--- config.mk ---
export PLATFORM = asap7
export DESIGN_NAME = seg7_scan_driver
export DESIGN_NICKNAME = d
export VERILOG_FILES = /design/src/rtl/seg7_pkg.sv /design/src/rtl/seg7_scan_driver_decode.sv /design/src/rtl/seg7_scan_driver.sv
export SDC_FILE = /design/constraint.sdc
export NUM_CORES = 1
export LEC_CHECK = 0
export ABC_AREA = 1
export ABC_CLOCK_PERIOD_IN_PS = 710
export BUFFER_PORTS_ARGS = -buffer_cell BUFx2_ASAP7_75t_R
export CAP_MARGIN = 20
export CORE_MARGIN = 1.2
export CORE_UTILIZATION = 59
export CORNER = WC
export DETAILED_ROUTE_END_ITERATION = 12
export PLACE_DENSITY_LB_ADDON = 0.25
export SLEW_MARGIN = 40
export SYNTH_ARGS = -nofsm -noshare
export SYNTH_HDL_FRONTEND = slang
export SYNTH_SLANG_ARGS = --single-unit
--- constraint.sdc ---
# times in ps, capacitances in fF
create_clock -name clk -period 710 [get_ports clk]
set_clock_uncertainty 10 [all_clocks]
set_input_delay 71 -clock clk [delete_from_list [all_inputs] [get_ports clk]]
set_output_delay 71 -clock clk [all_outputs]
set_load 5 [all_outputs]
--- src/rtl/seg7_pkg.sv ---
// seg7_pkg
// Shared constants for the 7-segment scan driver.
//   - SEG_* : logical (active-high) segment patterns {a,b,c,d,e,f,g} for
//             hex codes 0..F, plus SEG_OFF for a dark digit.
//   - cnt_width() : counter width helper, never returns less than 1 bit.
package seg7_pkg;

    localparam logic [6:0] SEG_0   = 7'b1111110;
    localparam logic [6:0] SEG_1   = 7'b0110000;
    localparam logic [6:0] SEG_2   = 7'b1101101;
    localparam logic [6:0] SEG_3   = 7'b1111001;
    localparam logic [6:0] SEG_4   = 7'b0110011;
    localparam logic [6:0] SEG_5   = 7'b1011011;
    localparam logic [6:0] SEG_6   = 7'b1011111;
    localparam logic [6:0] SEG_7   = 7'b1110000;
    localparam logic [6:0] SEG_8   = 7'b1111111;
    localparam logic [6:0] SEG_9   = 7'b1111011;
    localparam logic [6:0] SEG_A   = 7'b1110111;
    localparam logic [6:0] SEG_B   = 7'b0011111;
    localparam logic [6:0] SEG_C   = 7'b1001110;
    localparam logic [6:0] SEG_D   = 7'b0111101;
    localparam logic [6:0] SEG_E   = 7'b1001111;
    localparam logic [6:0] SEG_F   = 7'b1000111;
    localparam logic [6:0] SEG_OFF = 7'b0000000;

    // Width of a counter covering 0..n-1; a single state still needs one bit.
    function automatic int cnt_width(input int n);
        if (n <= 1) begin
            return 1;
        end else begin
            return $clog2(n);
        end
    endfunction

endpackage

--- src/rtl/seg7_scan_driver_decode.sv ---
// seg7_decode
// Combinational 4-bit code to 7-segment logical pattern decoder.
// Ports:
//   code    in  [3:0] digit code
//   hex_en  in        1 = codes 10..15 show A,b,C,d,E,F; 0 = blank
//   pattern out [6:0] logical segments {a..g}, 1 = lit (no polarity applied)
module seg7_decode
    import seg7_pkg::*;
(
    input  logic [3:0] code,
    input  logic       hex_en,
    output logic [6:0] pattern
);

    // Code lookup; letters are gated by hex_en so a BCD-only readout stays dark.
    always_comb begin
        pattern = SEG_OFF;
        case (code)
            4'h0:    pattern = SEG_0;
            4'h1:    pattern = SEG_1;
            4'h2:    pattern = SEG_2;
            4'h3:    pattern = SEG_3;
            4'h4:    pattern = SEG_4;
            4'h5:    pattern = SEG_5;
            4'h6:    pattern = SEG_6;
            4'h7:    pattern = SEG_7;
            4'h8:    pattern = SEG_8;
            4'h9:    pattern = SEG_9;
            4'hA:    pattern = hex_en ? SEG_A : SEG_OFF;
            4'hB:    pattern = hex_en ? SEG_B : SEG_OFF;
            4'hC:    pattern = hex_en ? SEG_C : SEG_OFF;
            4'hD:    pattern = hex_en ? SEG_D : SEG_OFF;
            4'hE:    pattern = hex_en ? SEG_E : SEG_OFF;
            4'hF:    pattern = hex_en ? SEG_F : SEG_OFF;
            default: pattern = SEG_OFF;
        endcase
    end

endmodule

--- src/rtl/seg7_scan_driver.sv ---
// seg7_scan_driver
// Time-multiplexed driver for a DIGITS-wide 7-segment display. Each digit
// owns a SCAN_DIV-cycle slot whose first DEAD_CYC cycles keep every anode
// dark (anti-ghosting). Inputs are snapshotted at frame start so a display
// update never tears mid-scan. All outputs are registered.
// Ports:
//   clk, rst        clock, synchronous active-high reset
//   en              scan enable (0 = hold position, outputs dark)
//   digits_in       4 bits per digit, digit 0 rightmost at [3:0]
//   blank_in        per-digit force-dark mask
//   dp_in           per-digit decimal point mask
//   seg, dp         segment outputs {a..g} and decimal point, polarity applied
//   an              one-hot digit select, polarity applied
//   frame_done      one-cycle pulse after the last digit's slot ends
module seg7_scan_driver
    import seg7_pkg::*;
#(
    parameter int DIGITS      = 6,
    parameter int SCAN_DIV    = 50000,
    parameter int DEAD_CYC    = 16,
    parameter int HEX_EN      = 0,
    parameter int SEG_ACT_LOW = 1,
    parameter int AN_ACT_LOW  = 1
) (
    input  logic                  clk,
    input  logic                  rst,
    input  logic                  en,
    input  logic [4*DIGITS-1:0]   digits_in,
    input  logic [DIGITS-1:0]     blank_in,
    input  logic [DIGITS-1:0]     dp_in,
    output logic [6:0]            seg,
    output logic                  dp,
    output logic [DIGITS-1:0]     an,
    output logic                  frame_done
);

    localparam int PW = cnt_width(SCAN_DIV);
    localparam int IW = cnt_width(DIGITS);

    localparam logic [PW-1:0] PRESC_LAST = PW'(SCAN_DIV - 1);
    localparam logic [PW-1:0] PRESC_DEAD = PW'(DEAD_CYC);
    localparam logic [IW-1:0] IDX_LAST   = IW'(DIGITS - 1);

    // XOR masks turn a logical "on" pattern into the pin level.
    localparam logic [6:0]        SEG_POL = (SEG_ACT_LOW != 0) ? 7'h7F : 7'h00;
    localparam logic              DP_POL  = (SEG_ACT_LOW != 0) ? 1'b1 : 1'b0;
    localparam logic [DIGITS-1:0] AN_POL  = (AN_ACT_LOW != 0) ? {DIGITS{1'b1}} : {DIGITS{1'b0}};
    localparam logic              HEX_ON  = (HEX_EN != 0) ? 1'b1 : 1'b0;

    logic [PW-1:0]         presc_q, presc_d;
    logic [IW-1:0]         idx_q, idx_d;
    logic [4*DIGITS-1:0]   snap_dig_q, snap_dig_d;
    logic [DIGITS-1:0]     snap_blank_q, snap_blank_d;
    logic [DIGITS-1:0]     snap_dp_q, snap_dp_d;
    logic [6:0]            seg_q, seg_d;
    logic                  dp_q, dp_d;
    logic [DIGITS-1:0]     an_q, an_d;
    logic                  frame_done_q, frame_done_d;

    logic                  capture_s;
    logic [4*DIGITS-1:0]   eff_dig_s;
    logic [DIGITS-1:0]     eff_blank_s;
    logic [DIGITS-1:0]     eff_dp_s;
    logic [3:0]            code_s;
    logic [6:0]            pattern_s;
    logic [DIGITS-1:0]     an_onehot_s;

    // Frame start is prescaler==0 and idx==0; reset leaves the counters
    // there, so the first enabled cycle after reset is also a capture.
    // The capture cycle decodes straight from the inputs so that with
    // DEAD_CYC=0 the first slot never shows stale data for one cycle.
    always_comb begin
        capture_s   = en && (presc_q == {PW{1'b0}}) && (idx_q == {IW{1'b0}});
        eff_dig_s   = capture_s ? digits_in : snap_dig_q;
        eff_blank_s = capture_s ? blank_in  : snap_blank_q;
        eff_dp_s    = capture_s ? dp_in     : snap_dp_q;
        code_s      = eff_dig_s[4*idx_q +: 4];
        an_onehot_s = {{(DIGITS-1){1'b0}}, 1'b1} << idx_q;
    end

    seg7_decode u_decode (
        .code    (code_s),
        .hex_en  (HEX_ON),
        .pattern (pattern_s)
    );

    // Next-state: prescaler/index advance, snapshot, and the output image.
    always_comb begin
        presc_d      = presc_q;
        idx_d        = idx_q;
        snap_dig_d   = snap_dig_q;
        snap_blank_d = snap_blank_q;
        snap_dp_d    = snap_dp_q;
        an_d         = AN_POL;
        seg_d        = SEG_OFF ^ SEG_POL;
        dp_d         = 1'b0 ^ DP_POL;
        frame_done_d = 1'b0;
        if (en) begin
            if (capture_s) begin
                snap_dig_d   = digits_in;
                snap_blank_d = blank_in;
                snap_dp_d    = dp_in;
            end else begin
                snap_dig_d   = snap_dig_q;
            end
            if (presc_q == PRESC_LAST) begin
                presc_d      = {PW{1'b0}};
                idx_d        = (idx_q == IDX_LAST) ? {IW{1'b0}} : idx_q + 1'b1;
                frame_done_d = (idx_q == IDX_LAST);
            end else begin
                presc_d      = presc_q + 1'b1;
            end
            // Past the dead time the digit is selected even when blanked,
            // keeping the duty cycle uniform; only its segments go dark.
            if (presc_q >= PRESC_DEAD) begin
                an_d = an_onehot_s ^ AN_POL;
                if (!eff_blank_s[idx_q]) begin
                    seg_d = pattern_s ^ SEG_POL;
                    dp_d  = eff_dp_s[idx_q] ^ DP_POL;
                end else begin
                    seg_d = SEG_OFF ^ SEG_POL;
                end
            end else begin
                an_d = AN_POL;
            end
        end else begin
            // Disabled: position held, outputs left at their dark defaults.
            presc_d = presc_q;
        end
    end

    // State and output registers with synchronous reset.
    always_ff @(posedge clk) begin
        if (rst) begin
            presc_q      <= {PW{1'b0}};
            idx_q        <= {IW{1'b0}};
            snap_dig_q   <= {(4*DIGITS){1'b0}};
            snap_blank_q <= {DIGITS{1'b0}};
            snap_dp_q    <= {DIGITS{1'b0}};
            an_q         <= AN_POL;
            seg_q        <= SEG_OFF ^ SEG_POL;
            dp_q         <= DP_POL;
            frame_done_q <= 1'b0;
        end else begin
            presc_q      <= presc_d;
            idx_q        <= idx_d;
            snap_dig_q   <= snap_dig_d;
            snap_blank_q <= snap_blank_d;
            snap_dp_q    <= snap_dp_d;
            an_q         <= an_d;
            seg_q        <= seg_d;
            dp_q         <= dp_d;
            frame_done_q <= frame_done_d;
        end
    end

    assign seg        = seg_q;
    assign dp         = dp_q;
    assign an         = an_q;
    assign frame_done = frame_done_q;

endmodule

* Yosys cells after proc, flatten, opt, wreduce, memory -nomap -nowiden
Index checks and enable logic that the tools add are counted.
** Word-level totals
- Bits in registers :: 70
- Output and inout bits :: 15
- Logic and storage cells :: 58
** Operators by class
- $add $sub $neg :: 2
- Order comparisons :: 2
- Equal/unequal tests :: 17
- Shifts and indexed selects :: 2
- Muxes and demuxes :: 10
- Bitwise operators :: 6
- Reductions and logical operators :: 10
** Operators by type and width (number)
- $pmux W7 S11 :: 1
- $eq A4 B4 Y1 const B :: 8
- $mux W24 :: 1
- $shiftx A24 B6 Y4 :: 1
- $add A16 B1 Y16 const B :: 1
- $eq A16 B16 Y1 const B :: 1
- $eq A4 B3 Y1 const B :: 4
- $ge A16 B5 Y1 const B :: 1
- $logic_not A16 Y1 :: 1
- $mux W16 :: 1
- $mux W6 :: 2
- $eq A4 B2 Y1 const B :: 2
- $not A7 Y7 :: 1
- $bmux W1 S3 :: 2
- $not A6 Y6 :: 1
- $reduce_or A3 Y1 :: 2
- $reduce_or A6 Y1 :: 1
- $shl A1 B3 Y6 const A :: 1
- $eq A4 B1 Y1 const B :: 1
- $logic_not A4 Y1 :: 1
- $lt A3 B4 Y1 const B :: 1
- $not A1 Y1 :: 4
- $reduce_or A4 Y1 :: 1
- $add A3 B1 Y3 const B :: 1
- 6 further kinds :: 8

* Depth between registers and ports, before layout
Gate-level depths: netlist of the first run.
- Depth after elaboration :: 9
- Mapped depth :: 16

* Modules after synthesis
From an unflattened synthesis of the first run, not the netlist that was laid out.
** Second synthesis, totals
- Cell total of the unflattened synthesis :: 470
- Area, all modules :: 59.166 µm²
** By module, submodules not included
- seg7_scan_driver :: times used 1, cells an instance 419, area an instance 52.648 µm², seq. area each 20.412 µm²
- seg7_decode :: times used 1, cells an instance 51, area an instance 6.517 µm², seq. area each 0.000 µm²

* Worst setup path before layout of the first run
Ideal clock, no wire load.
- Path kind :: register -> register
- Start :: reg idx_q[1]
- End :: reg seg_q[6], in the netlist seg[6]
- Setup time :: 30.0 ps
- Data arrival time :: 536.6 ps
- Data required time :: 670.0 ps
- Slack :: 133.4 ps
- Cell stages (with the launch flop) :: 17
- Buffers on the path :: 2
- Clock period less this slack :: 576.6 ps
- Cell sequence :: DFFHQNx1 > NAND2x2 > NOR2x1 > AND2x4 > BUFx12f > INVx8 > NOR2x2 > BUFx12f > NAND2x1 > AOI21x1 > NOR2x1 > NAND2x1 > AOI21x1 > NAND2x1 > NAND2x1 > NAND2x1 > OAI21x1
** Between the ends
- Cells in the longest elaborated chain, start to end :: 8
- Elaborated cells on any way between the ends :: 27
- Those cells by class :: eq/ne (15); shift (1); mux (5); bitwise (1); reduce/logical (5)
** Ends and longest elaborated chain
- start: declaration :: line seg7_scan_driver.sv:51 : logic [IW-1:0] idx_q, idx_d;
- start signal: assignment :: line seg7_scan_driver.sv:136 : idx_q <= {IW{1'b0}};
- start signal: assignment :: line seg7_scan_driver.sv:146 : idx_q <= idx_d;
- $logic_not A3 Y1 :: line seg7_scan_driver.sv:73 : capture_s = en && (presc_q == {PW{1'b0}}) && (idx_q == {IW{1'b0}});
- $logic_and A1 B1 Y1 :: line seg7_scan_driver.sv:73
- $mux W24
- $shiftx A24 B6 Y4 :: line seg7_scan_driver.sv:77 : code_s = eff_dig_s[4*idx_q +: 4];
- $eq A4 B4 Y1 :: line seg7_scan_driver_decode.sv:18 : case (code)
- $reduce_or A6 Y1 (no source line)
- $pmux W7 S11 :: line seg7_scan_driver_decode.sv:18
- $not A7 Y7 (no source line)
- end signal: assignment :: line seg7_scan_driver.sv:141 : seg_q <= SEG_OFF ^ SEG_POL;
- end signal: assignment :: line seg7_scan_driver.sv:151 : seg_q <= seg_d;
- end: declaration :: line seg7_scan_driver.sv:55 : logic [6:0] seg_q, seg_d;
Parallel ways exist; a longest one is shown, timed or not. The select of a mux whose other input is x is not followed.
A chain may end at the register's enable or synchronous reset.

* Worst setup path in the final report of the first run
- Start :: reg presc_q[7]
- End :: reg seg_q[3], in the netlist seg[3]
** Between the ends
- Cells in the longest elaborated chain, start to end :: 9
- Elaborated cells on any way between the ends :: 30
- Those cells by class :: order compare (1); eq/ne (15); shift (1); mux (5); bitwise (2); reduce/logical (6)
** Ends and longest elaborated chain
- start: declaration :: line seg7_scan_driver.sv:50 : logic [PW-1:0] presc_q, presc_d;
- start signal: assignment :: line seg7_scan_driver.sv:135 : presc_q <= {PW{1'b0}};
- start signal: assignment :: line seg7_scan_driver.sv:145 : presc_q <= presc_d;
- $logic_not A16 Y1 :: line seg7_scan_driver.sv:73
- $logic_and A1 B1 Y1 (2 in a row) :: line seg7_scan_driver.sv:73
- $mux W24
- $shiftx A24 B6 Y4 :: line seg7_scan_driver.sv:77
- $eq A4 B4 Y1 :: line seg7_scan_driver_decode.sv:18
- $reduce_or A6 Y1 (no source line)
- $pmux W7 S11 :: line seg7_scan_driver_decode.sv:18
- $not A7 Y7 (no source line)
Parallel ways exist; a longest one is shown, timed or not. The select of a mux whose other input is x is not followed.

==> results of run 1 <==
==> through the flow <==
| step | cells | worst slack, ps | utilization [%] | power (mW) | instance area (um^2) |
|---|---|---|---|---|---|
| floorplan | 488 | 133 | - | 0.134 | 59.9 |
| CTS | 620 | 61.3 | 68.5 | 0.201 | 66.5 |
| detailed placement | 603 | 73.7 | 66.6 | 0.139 | 64.6 |
| global placement | 603 | 79.2 | 66.5 | 0.138 | 64.6 |
| finish | 624 | 64.4 | 68.8 | 0.201 | 66.8 |
| global route | 624 | 29.7 | 68.8 | 0.206 | 66.8 |
==> final cells by class <==
class,instances,area (um^2)
flip-flops and latches,70,20.4
fillers,503,30.3
repair buffers,69,5.18
clock inverters,1,0.0729
inverters,75,3.40
multi-input cells,323,34.0
well taps,72,2.10
clock buffers,14,1.69
==> Yosys cell counts (2+ instances only) <==
| library cell | number |
|---|---|
| NOR3x1 | 18 |
| DFFHQNx1 | 70 |
| BUFx12f | 2 |
| AND2x2 | 12 |
| BUFx2 | 11 |
| NAND2x1 | 72 |
| OAI21x1 | 40 |
| NAND3x1 | 9 |
| NOR2x1 | 43 |
| AND3x1 | 18 |
| OA21x2 | 31 |
| BUFx3 | 3 |
| OA22x2 | 2 |
| NAND2x2 | 4 |
| INVx1 | 73 |
| OR3x1 | 7 |
| AO21x1 | 17 |
| BUFx4f | 3 |
| AOI21x1 | 39 |
| AOI22x1 | 2 |
==> worst max path at each step <==
stage,depth (start not counted),endpoint,slack (ps),from
2_1_floorplan,16,seg[6]$_SDFF_PP1_,133,idx_q[1]$_SDFFE_PP0P_
3_5_place_dp,14,seg[3]$_SDFF_PP1_,74,presc_q[7]$_SDFFE_PP0P_
6_report,14,seg[3]$_SDFF_PP1_,64,presc_q[7]$_SDFFE_PP0P_
3_3_place_gp,14,seg[6]$_SDFF_PP1_,79,presc_q[7]$_SDFFE_PP0P_
5_1_grt,13,seg[3]$_SDFF_PP1_,30,presc_q[11]$_SDFFE_PP0P_
4_1_cts,14,seg[3]$_SDFF_PP1_,61,presc_q[7]$_SDFFE_PP0P_
==> where the power goes <==
group	internal, mW	total (mW)	switching (mW)	leakage (nW)
sequential	0.0960	0.0977	0.00152	194
combinational	0.0150	0.0374	0.0218	559
clock	0.0337	0.0656	0.0319	30.8
total	0.145	0.201	0.0552	784
==> registers in the layout (all words and copies together), names as in the netlist <==
register      flops
snap_dp_q         6
frame_done        1
presc_q          16
an                6
snap_dig_q       24
seg               7
snap_blank_q      6
idx_q             3
dp                1
==> layout by cell type, fill, tap and decap left out, types with 4 or more instances in the layout <==
master	n
AND2x2	12
OAI21x1	40
AND3x1	18
DFFHQNx1	70
OR3x1	7
OA21x2	31
INVx1	73
AOI21x1	39
AO21x1	17
NAND2x2	4
BUFx2	75
NAND3x1	9
NOR3x1	18
NAND2x1	72
NOR2x1	43
==> worst register-to-register path: stages, from the launching register on <==
cell and delay, ps:
DFFHQNx1 117, NAND2x1 39, NOR2x1 39, NAND2x1 31, NOR2x1 48, BUFx3 75
AOI21x1 38, OAI21x1 23, NAND2x1 30, NOR2x1 24, OAI21x1 40, NOR2x1 39
NAND2x1 26, NAND2x1 22, OAI21x1 20
==> per-layer routing <==
| layer | up-vias | GRT usage, % | routed length [um] |
|---|---|---|---|
| M1 | 1690 | - | - |
| M2 | 2155 | 19.1 | 399 |
| M3 | 193 | 18.2 | 525 |
| M4 | 43 | 2.16 | 94 |
| M5 | 0 | 2.96 | 43 |
| M6 | 0 | 0 | 0 |
| M7 | - | 0 | 0 |
==> kinds of logic after synthesis <==
group / Yosys count
AO/OA/AOI/OAI: 132
XOR/XNOR: 1
buffers and inverters: 95
flip-flops: 70
AND/OR/NAND/NOR: 190
==> flow_summary.toml, run 1 <==
[outcome]
status = "completed"

[die]
initial_core_util_pct = 61.7
die_h_um = 12.5
boundaryPins = 54
dieArea_um2 = 156
die_w_um = 12.5
num_rows = 36
coreArea_um2 = 97.1

[detailed_routing]
drtIter0Drc = 38
drc_errors = 0
wl_per_cell_um = 1.70
wl_um = 1060
drt_first_pass_iters = 4
num_vias = 4081
antenna_left = 0
vias_per_cell = 6.54

[power_and_ir_drop]
peakVddDrop_mv = 1.28
p_per_area_nw_per_um2 = 3000
power.leakage_nw = 784

[placed_design]
dp_hpwl_um = 805
port_buffers = 53
gp_congestion = 0.552

[synth]
synth_top_flop_cell = "DFFHQNx1"
synth-seq-cells = 70
synth.distinct_cells = 32
synth_xor_area_share_pct = 0.268
ys_top_cells_by_area = "DFFHQNx1, NAND2x1, OAI21x1"
synthCells = 488
yosys.area_share.simple_pct = 32.1
netlist_area_um2 = 59.9
synth_fa_ha_area_share_pct = 0
synth_comb_area_leader = "simple AND/OR/NAND/NOR gates"
synth_warnings = 1
syn_area_per_cell_um2 = 0.123
synth_nets = 527
yosysTopAreaCell = "DFFHQNx1"
async_flop_share_pct = 0
synth_compound_area_share_pct = 24.4
yosysTopAreaCellShare_pct = 34.1
synth-seq-area-share_pct = 34.1

[setup_path]
worstPathRequired_ps = 773
path_delay_family = "simple AND/OR/NAND/NOR gates"
rr_startpoint = "presc_q[7]$_SDFFE_PP0P_"
path_max_fanout = 15
r2r_end = "seg[3]$_SDFF_PP1_"
rr_worst_depth = 14
rrSetupSlack_ps = 64
crit_path_frequent_cell = "NAND2x1"
max_stage_delay_ps = 117
cp_slowest_cell = "DFFHQNx1"
worstSetupEndpointType = "flop"
cp_cell_sequence = "NAND2x1, NOR2x1, NAND2x1, NOR2x1, BUFx3, AOI21x1, OAI21x1, NAND2x1, NOR2x1, OAI21x1, NOR2x1, NAND2x1, NAND2x1, OAI21x1"
path_buf_inv = 1
startpoint_type = "flop"
cp.arrival_ps = 709
path_class = "reg -> reg"

[cts]
ctsHtreeMaxLevel = 3
cts-resized-gates = 0
clk_pin_slew_worst_paths_ps = 54
cts_setup_buffers = 0
cts-root-buf = "BUFx2"
clock_sinks = 70
cts_hold_buf = 2
cts_tree = "done"
clockBufferDepth = 2
cts-buffers-inserted = 9
clock_latency_ps = 96

[timing]
fin_crit_ps = 646
setup-violations-final = 0
slew_viol_final = 0
hold_viol_final = 0
maxSlewHeadroom_pct = 45.3
period_share_pct = 90.9
worst_pin_slew_ps = 175
whs_ps = 8.01
setup_tns_ps = 0
rsz0062_at_grt = "false"
clock.fmax_mhz = 1550

[worst_hold_path]
min_from = "en"
hold_class = "in -> reg"
min_to = "presc_q[0]$_SDFFE_PP0P_"
hold_depth = 2

[final_layout]
syn_to_final_growth_pct = 11.6
final_nets = 587
antenna_cells = 0
drive_gt1_share_pct = 25.2

[grt]
grt_pass1_wl_um = 1770
grt_max_degree = 33
grt_use_total_pct = 8.74
overflow = 0
grt_pass1_vias = 4019

[job]
drv_cap = 0
(Power assumes the default switching activity.)
==> inputs of run 2 (changes only) <==
- ABC_CLOCK_PERIOD_IN_PS: 710 -> 750
- CORE_UTILIZATION: 59 -> 64
- SKIP_CTS_REPAIR_TIMING: not set -> 1
- clock period: 710 -> 750 ps (I/O delays scaled with it)
==> run 2 against run 1 <==
Against the previous run: sequential power fell by 5.3%; hold slack better by 9.7 ps; core utilization increased by 5.0 points; sequential cell count is the same; die area shrank 6.3%; fmax is 4.8% lower; wire length down 2.2%; non-clock buffer count decreased by 1; count of clock-buffer cells in the layout shrank 1.
==> flow_summary.toml, run 2 (synthesis results as in run 1) <==
[outcome]
status = "completed"

[job]
drv_cap = 0

[detailed_routing]
antenna_left = 0
dr_wl_m4_um = 81
drtIter0Drc = 58
num_vias = 4069
drc_errors = 0
vias_per_cell = 6.55
wl_m3_um = 524
wl_um = 1040
drt_first_pass_iters = 4
wl_per_cell_um = 1.67
wl_m2_um = 397

[setup_path]
r2r_end = "seg[1]$_SDFF_PP1_"
cp.arrival_ps = 742
crit_start = "idx_q[1]$_SDFFE_PP0P_"
path_max_fanout = 25
rr_startpoint = "idx_q[1]$_SDFFE_PP0P_"
path_class = "reg -> reg"
rrSetupSlack_ps = 72
worstSetupEndpointType = "flop"
rr_worst_depth = 13
startpoint_type = "flop"
worstPathRequired_ps = 814

[die]
initial_core_util_pct = 65.9
die_w_um = 12.1
die_h_um = 12.1
dieArea_um2 = 146
coreArea_um2 = 90.8
boundaryPins = 54
num_rows = 35

[final_layout]
final_cell_mix = "INVx1, BUFx2, NAND2x1"
antenna_cells = 0
final_cells = 621
drive_gt1_share_pct = 25.0
largest_reg_flops = 24
max_flop_register = "snap_dig_q"
syn_to_final_growth_pct = 11.9
final_nets = 586

[timing]
hold_viol_final = 0
setup_tns_ps = 0
setup-violations-final = 0
slew_viol_final = 0
maxSlewHeadroom_pct = 43.7
worst_slack_ps = 72.1
fin_crit_ps = 678
worst_pin_slew_ps = 180
rsz0062_at_grt = "false"
period_share_pct = 90.4
clock.fmax_mhz = 1480

[power_and_ir_drop]
p_total_mw = 0.200
power.leakage_nw = 787
p_per_area_nw_per_um2 = 2980
peakVddDrop_mv = 1.22

[cts]
cts-root-buf = "BUFx2"
clock_sinks = 70
clk_pin_slew_worst_paths_ps = 58
cts_tree = "done"
clockBufferDepth = 2
clock_latency_ps = 98
cts-buffers-inserted = 9
ctsHtreeMaxLevel = 3

[grt]
grt_pass1_wl_um = 1740
grt_max_degree = 33
grt_use_total_pct = 8.94
grt_pass1_vias = 3910
overflow = 0

[placed_design]
gp_congestion = 0.564
port_buffers = 53
pre_cts_ws_ps = 84.5
dp_cells = 599
dp_hpwl_um = 788

[worst_hold_path]
hold_depth = 4
min_to = "snap_dp_q[5]$_SDFFE_PP0P_"
hold_class = "in -> reg"
min_from = "dp_in[5]"
==> run 2: layout make-up <==
type / count / area (um^2)
clock inverters: 2 / 0.175
well taps: 70 / 2.04
inverters: 75 / 3.40
fillers: 461 / 23.8
clock buffers: 13 / 1.94
multi-input cells: 323 / 34.0
flip-flops and latches: 70 / 20.4
repair buffers: 68 / 5.07
==> run 2: worst max path at each step <==
stage,endpoint,slack (ps)
6_report,seg[1]$_SDFF_PP1_,72
5_1_grt,seg[1]$_SDFF_PP1_,48
3_5_place_dp,seg[1]$_SDFF_PP1_,84
4_1_cts,seg[1]$_SDFF_PP1_,74
2_1_floorplan,seg[6]$_SDFF_PP1_,173
3_3_place_gp,seg[2]$_SDFF_PP1_,92
==> run 2: worst max-delay path: stages, from the launching register on <==
cell and delay, ps:
DFFHQNx1 121, NAND2x2 60, NOR2x1 34, AND2x4 40, INVx8 32, NOR2x2 66, BUFx5 75, OAI21x1 35
INVx1 21, OAI21x1 22, AOI21x1 35, NAND2x1 43, NAND2x1 29, NAND3x1 27
==> run 2: stage by stage <==
| step | util (%) | cell area [um^2] | hold WS [ps] |
|---|---|---|---|
| floorplan | - | 59.9 | 79.2 |
| global placement | 70.9 | 64.4 | 84.0 |
| detailed placement | 70.9 | 64.4 | 85.5 |
| CTS | 73.2 | 66.5 | -4.08 |
| global route | 73.8 | 67.0 | 10.7 |
| finish | 73.8 | 67.0 | 17.7 |
==> run 2: metal layers <==
| layer | vias to the layer above | part of all wire (%) | GRT usage [%] |
|---|---|---|---|
| M1 | 1688 | - | - |
| M2 | 2183 | 38 | 19.5 |
| M3 | 166 | 50 | 18.6 |
| M4 | 32 | 7.8 | 2.77 |
| M5 | 0 | 3.5 | 2.50 |
| M6 | 0 | 0 | 0 |
| M7 | - | 0 | 0 |
==> run 2: power by group <==
part           leakage (nW)  switching, mW  internal [mW]
clock network          39.6         0.0316         0.0402
logic                   554         0.0207         0.0143
registers               194        0.00141         0.0909
==> inputs of run 3 (changes only) <==
- SYNTH_HIERARCHICAL: not set -> 1
- SYNTH_MINIMUM_KEEP_SIZE: not set -> 0
==> run 3 against run 2 <==
Against the previous run: via count down 5.1%; wire length down 5.6%; total power down 4.0%; area after synthesis down 1.2%; synthesized cell count down 3.7%; worst setup slack worse by 30 ps; highest routed layer unchanged; sequential share of layout area up 0.46 points.
==> flow_summary.toml, run 3 <==
[outcome]
status = "completed"

[setup_path]
startpoint_type = "flop"
worstPathRequired_ps = 816
path_class = "reg -> reg"
worstSetupEndpointType = "flop"
cp.arrival_ps = 774
path_max_fanout = 19

[detailed_routing]
dr_wl_m4_um = 81
vias_per_cell = 6.32
wl_m3_um = 468
wl_per_cell_um = 1.61
drc_errors = 0
drtIter0Drc = 83
num_vias = 3861
wl_um = 981
antenna_left = 0
wl_m2_um = 385
drt_first_pass_iters = 3

[synth]
netlist_area_um2 = 59.2
synthCells = 470
synth_warnings = 33
yosysTopAreaCell = "DFFHQNx1"
synth-seq-cells = 70
syn_area_per_cell_um2 = 0.126
synth-seq-area-share_pct = 34.5
yosysTopAreaCellShare_pct = 34.5
synth_common_cells = "NAND2x1, DFFHQNx1, INVx1, NOR2x1, AOI21x1"
async_flop_share_pct = 0
ys_top_cells_by_area = "DFFHQNx1, NAND2x1, AOI21x1"
synth_top_flop_cell = "DFFHQNx1"
synth_most_common_cell = "NAND2x1"
synth.distinct_cells = 36

[final_layout]
stdcell_area_um2 = 66.0
antenna_cells = 0
final_cells = 611
final_nets = 575
largest_reg_flops = 24
final_cell_mix = "NAND2x1, BUFx2, DFFHQNx1"
syn_to_final_growth_pct = 11.6
final_common_cell = "NAND2x1"
drive_gt1_share_pct = 29.4
max_flop_register = "snap_dig_q"

[grt]
grt_pass1_vias = 3706
overflow = 0
grt_use_total_pct = 8.61
grt_pass1_wl_um = 1670
grt_max_degree = 27

[timing]
worst_pin_slew_ps = 167
fin_crit_ps = 708
setup-violations-final = 0
hold_viol_final = 0
worst_slack_ps = 41.7
slew_viol_final = 0
rsz0062_at_grt = "false"
maxSlewHeadroom_pct = 47.9
setup_tns_ps = 0
period_share_pct = 94.4
clock.fmax_mhz = 1410

[power_and_ir_drop]
clock_power_share_pct = 30.9
peakVddDrop_mv = 0.976
power.leakage_nw = 768
seqPwrFrac_pct = 48.2
p_per_area_nw_per_um2 = 2910
p_switching_mw = 0.0549
combPwrFrac_pct = 21.0
p_total_mw = 0.192
swShare_pct = 28.6
p_int_mw = 0.136

[worst_hold_path]
hold_class = "in -> reg"

[die]
dieArea_um2 = 144
coreArea_um2 = 90.3
die_w_um = 12.0
initial_core_util_pct = 65.5
boundaryPins = 54
die_h_um = 12.0
num_rows = 35

[cts]
clk_pin_slew_worst_paths_ps = 54
clock_latency_ps = 98
cts-buffers-inserted = 9
ctsHtreeMaxLevel = 3
clockBufferDepth = 2
clock_sinks = 70
cts-root-buf = "BUFx2"
cts_tree = "done"

[placed_design]
dp_cells = 584
dp_hpwl_um = 764
pre_cts_ws_ps = 37.8
placed_area_um2 = 63.5
gp_congestion = 0.541
port_buffers = 53

[job]
drv_cap = 0
-- run 3: cell count changes after synthesis, sizes merged, moves of 3 or more --
cell	before	now
OA21	31	8
INV	75	55
NAND2	76	95
AO21	17	35
OAI21	40	22
NOR2	44	55
AND2	13	23
NOR3	18	8
AND3	18	11
AOI22	2	5
NAND3	10	7
-- run 3: power groups by stage --
| stage | clock network (mW) | logic [mW] | registers, mW |
|---|---|---|---|
| detailed placement | 0 | 0.0394 | 0.0962 |
| global route | 0.0627 | 0.0424 | 0.0926 |
| global placement | 0 | 0.0391 | 0.0961 |
| finish | 0.0592 | 0.0403 | 0.0925 |
| CTS | 0.0594 | 0.0395 | 0.0925 |
| floorplan | 0 | 0.0367 | 0.0961 |
-- run 3: routing by layer --
metal	vias to the layer above	share of wire, %	global-route usage (%)
M7	-	0	0
M6	0	0	0
M5	0	4.6	3.46
M4	40	8.3	2.76
M3	162	48	16.3
M2	2034	39	19.7
M1	1625	-	-
-- run 3: cells by family (layout without fill, tap and decap cells) --
kind of cell / count (synthesis) / after routing / share of synthesized area [%]
compound gates: 111 / 111 / 20.3
xor+xnor: 2 / 2 / 0.542
buf+inv: 75 / 145 / 8.62
flops: 70 / 70 / 34.5
other cells: 1 / 2 / 0.0739
simple gates: 211 / 211 / 36.0
-- run 3: critical path, stage by stage, from the launching register on --
cell and delay (ps):
DFFHQNx1 113, NAND2x1 41, NOR2x2 32, NAND2x1 34, NOR2x2 59, AO21x1 54, NAND2x1 24, NAND2x1 18
NAND2x1 25, OAI21x1 19, NAND2x1 85, NOR2x2 57, AND2x2 49, NOR2x2 26, NAND2x2 16, NAND2x1 18
-- run 3: stage by stage --
stage / util, % / hold WS [ps]
after floorplan: - / 81.8
after global placement: 70.2 / 83.0
after detailed placement: 70.3 / 84.2
after CTS: 72.1 / -3.27
after global routing: 73.1 / 2.91
final: 73.1 / 8.06
-- run 3: path summary, 6_finish.rpt --
path | start | end | slack [ps] | cells past startpoint
max | presc_q[8]$_SDFFE_PP0P_ | seg[4]$_SDFF_PP1_ | 42 | 15
min | dp_in[0] | snap_dp_q[0]$_SDFFE_PP0P_ | 8 | 3
max reg2reg | presc_q[8]$_SDFFE_PP0P_ | seg[4]$_SDFF_PP1_ | 42 | 15
min reg2reg | snap_blank_q[2]$_SDFFE_PP0P_ | snap_blank_q[2]$_SDFFE_PP0P_ | 83 | 3
-- run 3: cell type report --
class                      count  area (um^2)
multi-input combinational    324         33.7
inverter                      55         2.62
tie                            2       0.0875
tap                           70         2.04
timing repair buffer          74         5.50
fill                         495         24.3
clock buffer                  15         1.62
clock inverter                 1       0.0729
sequential                    70         20.4
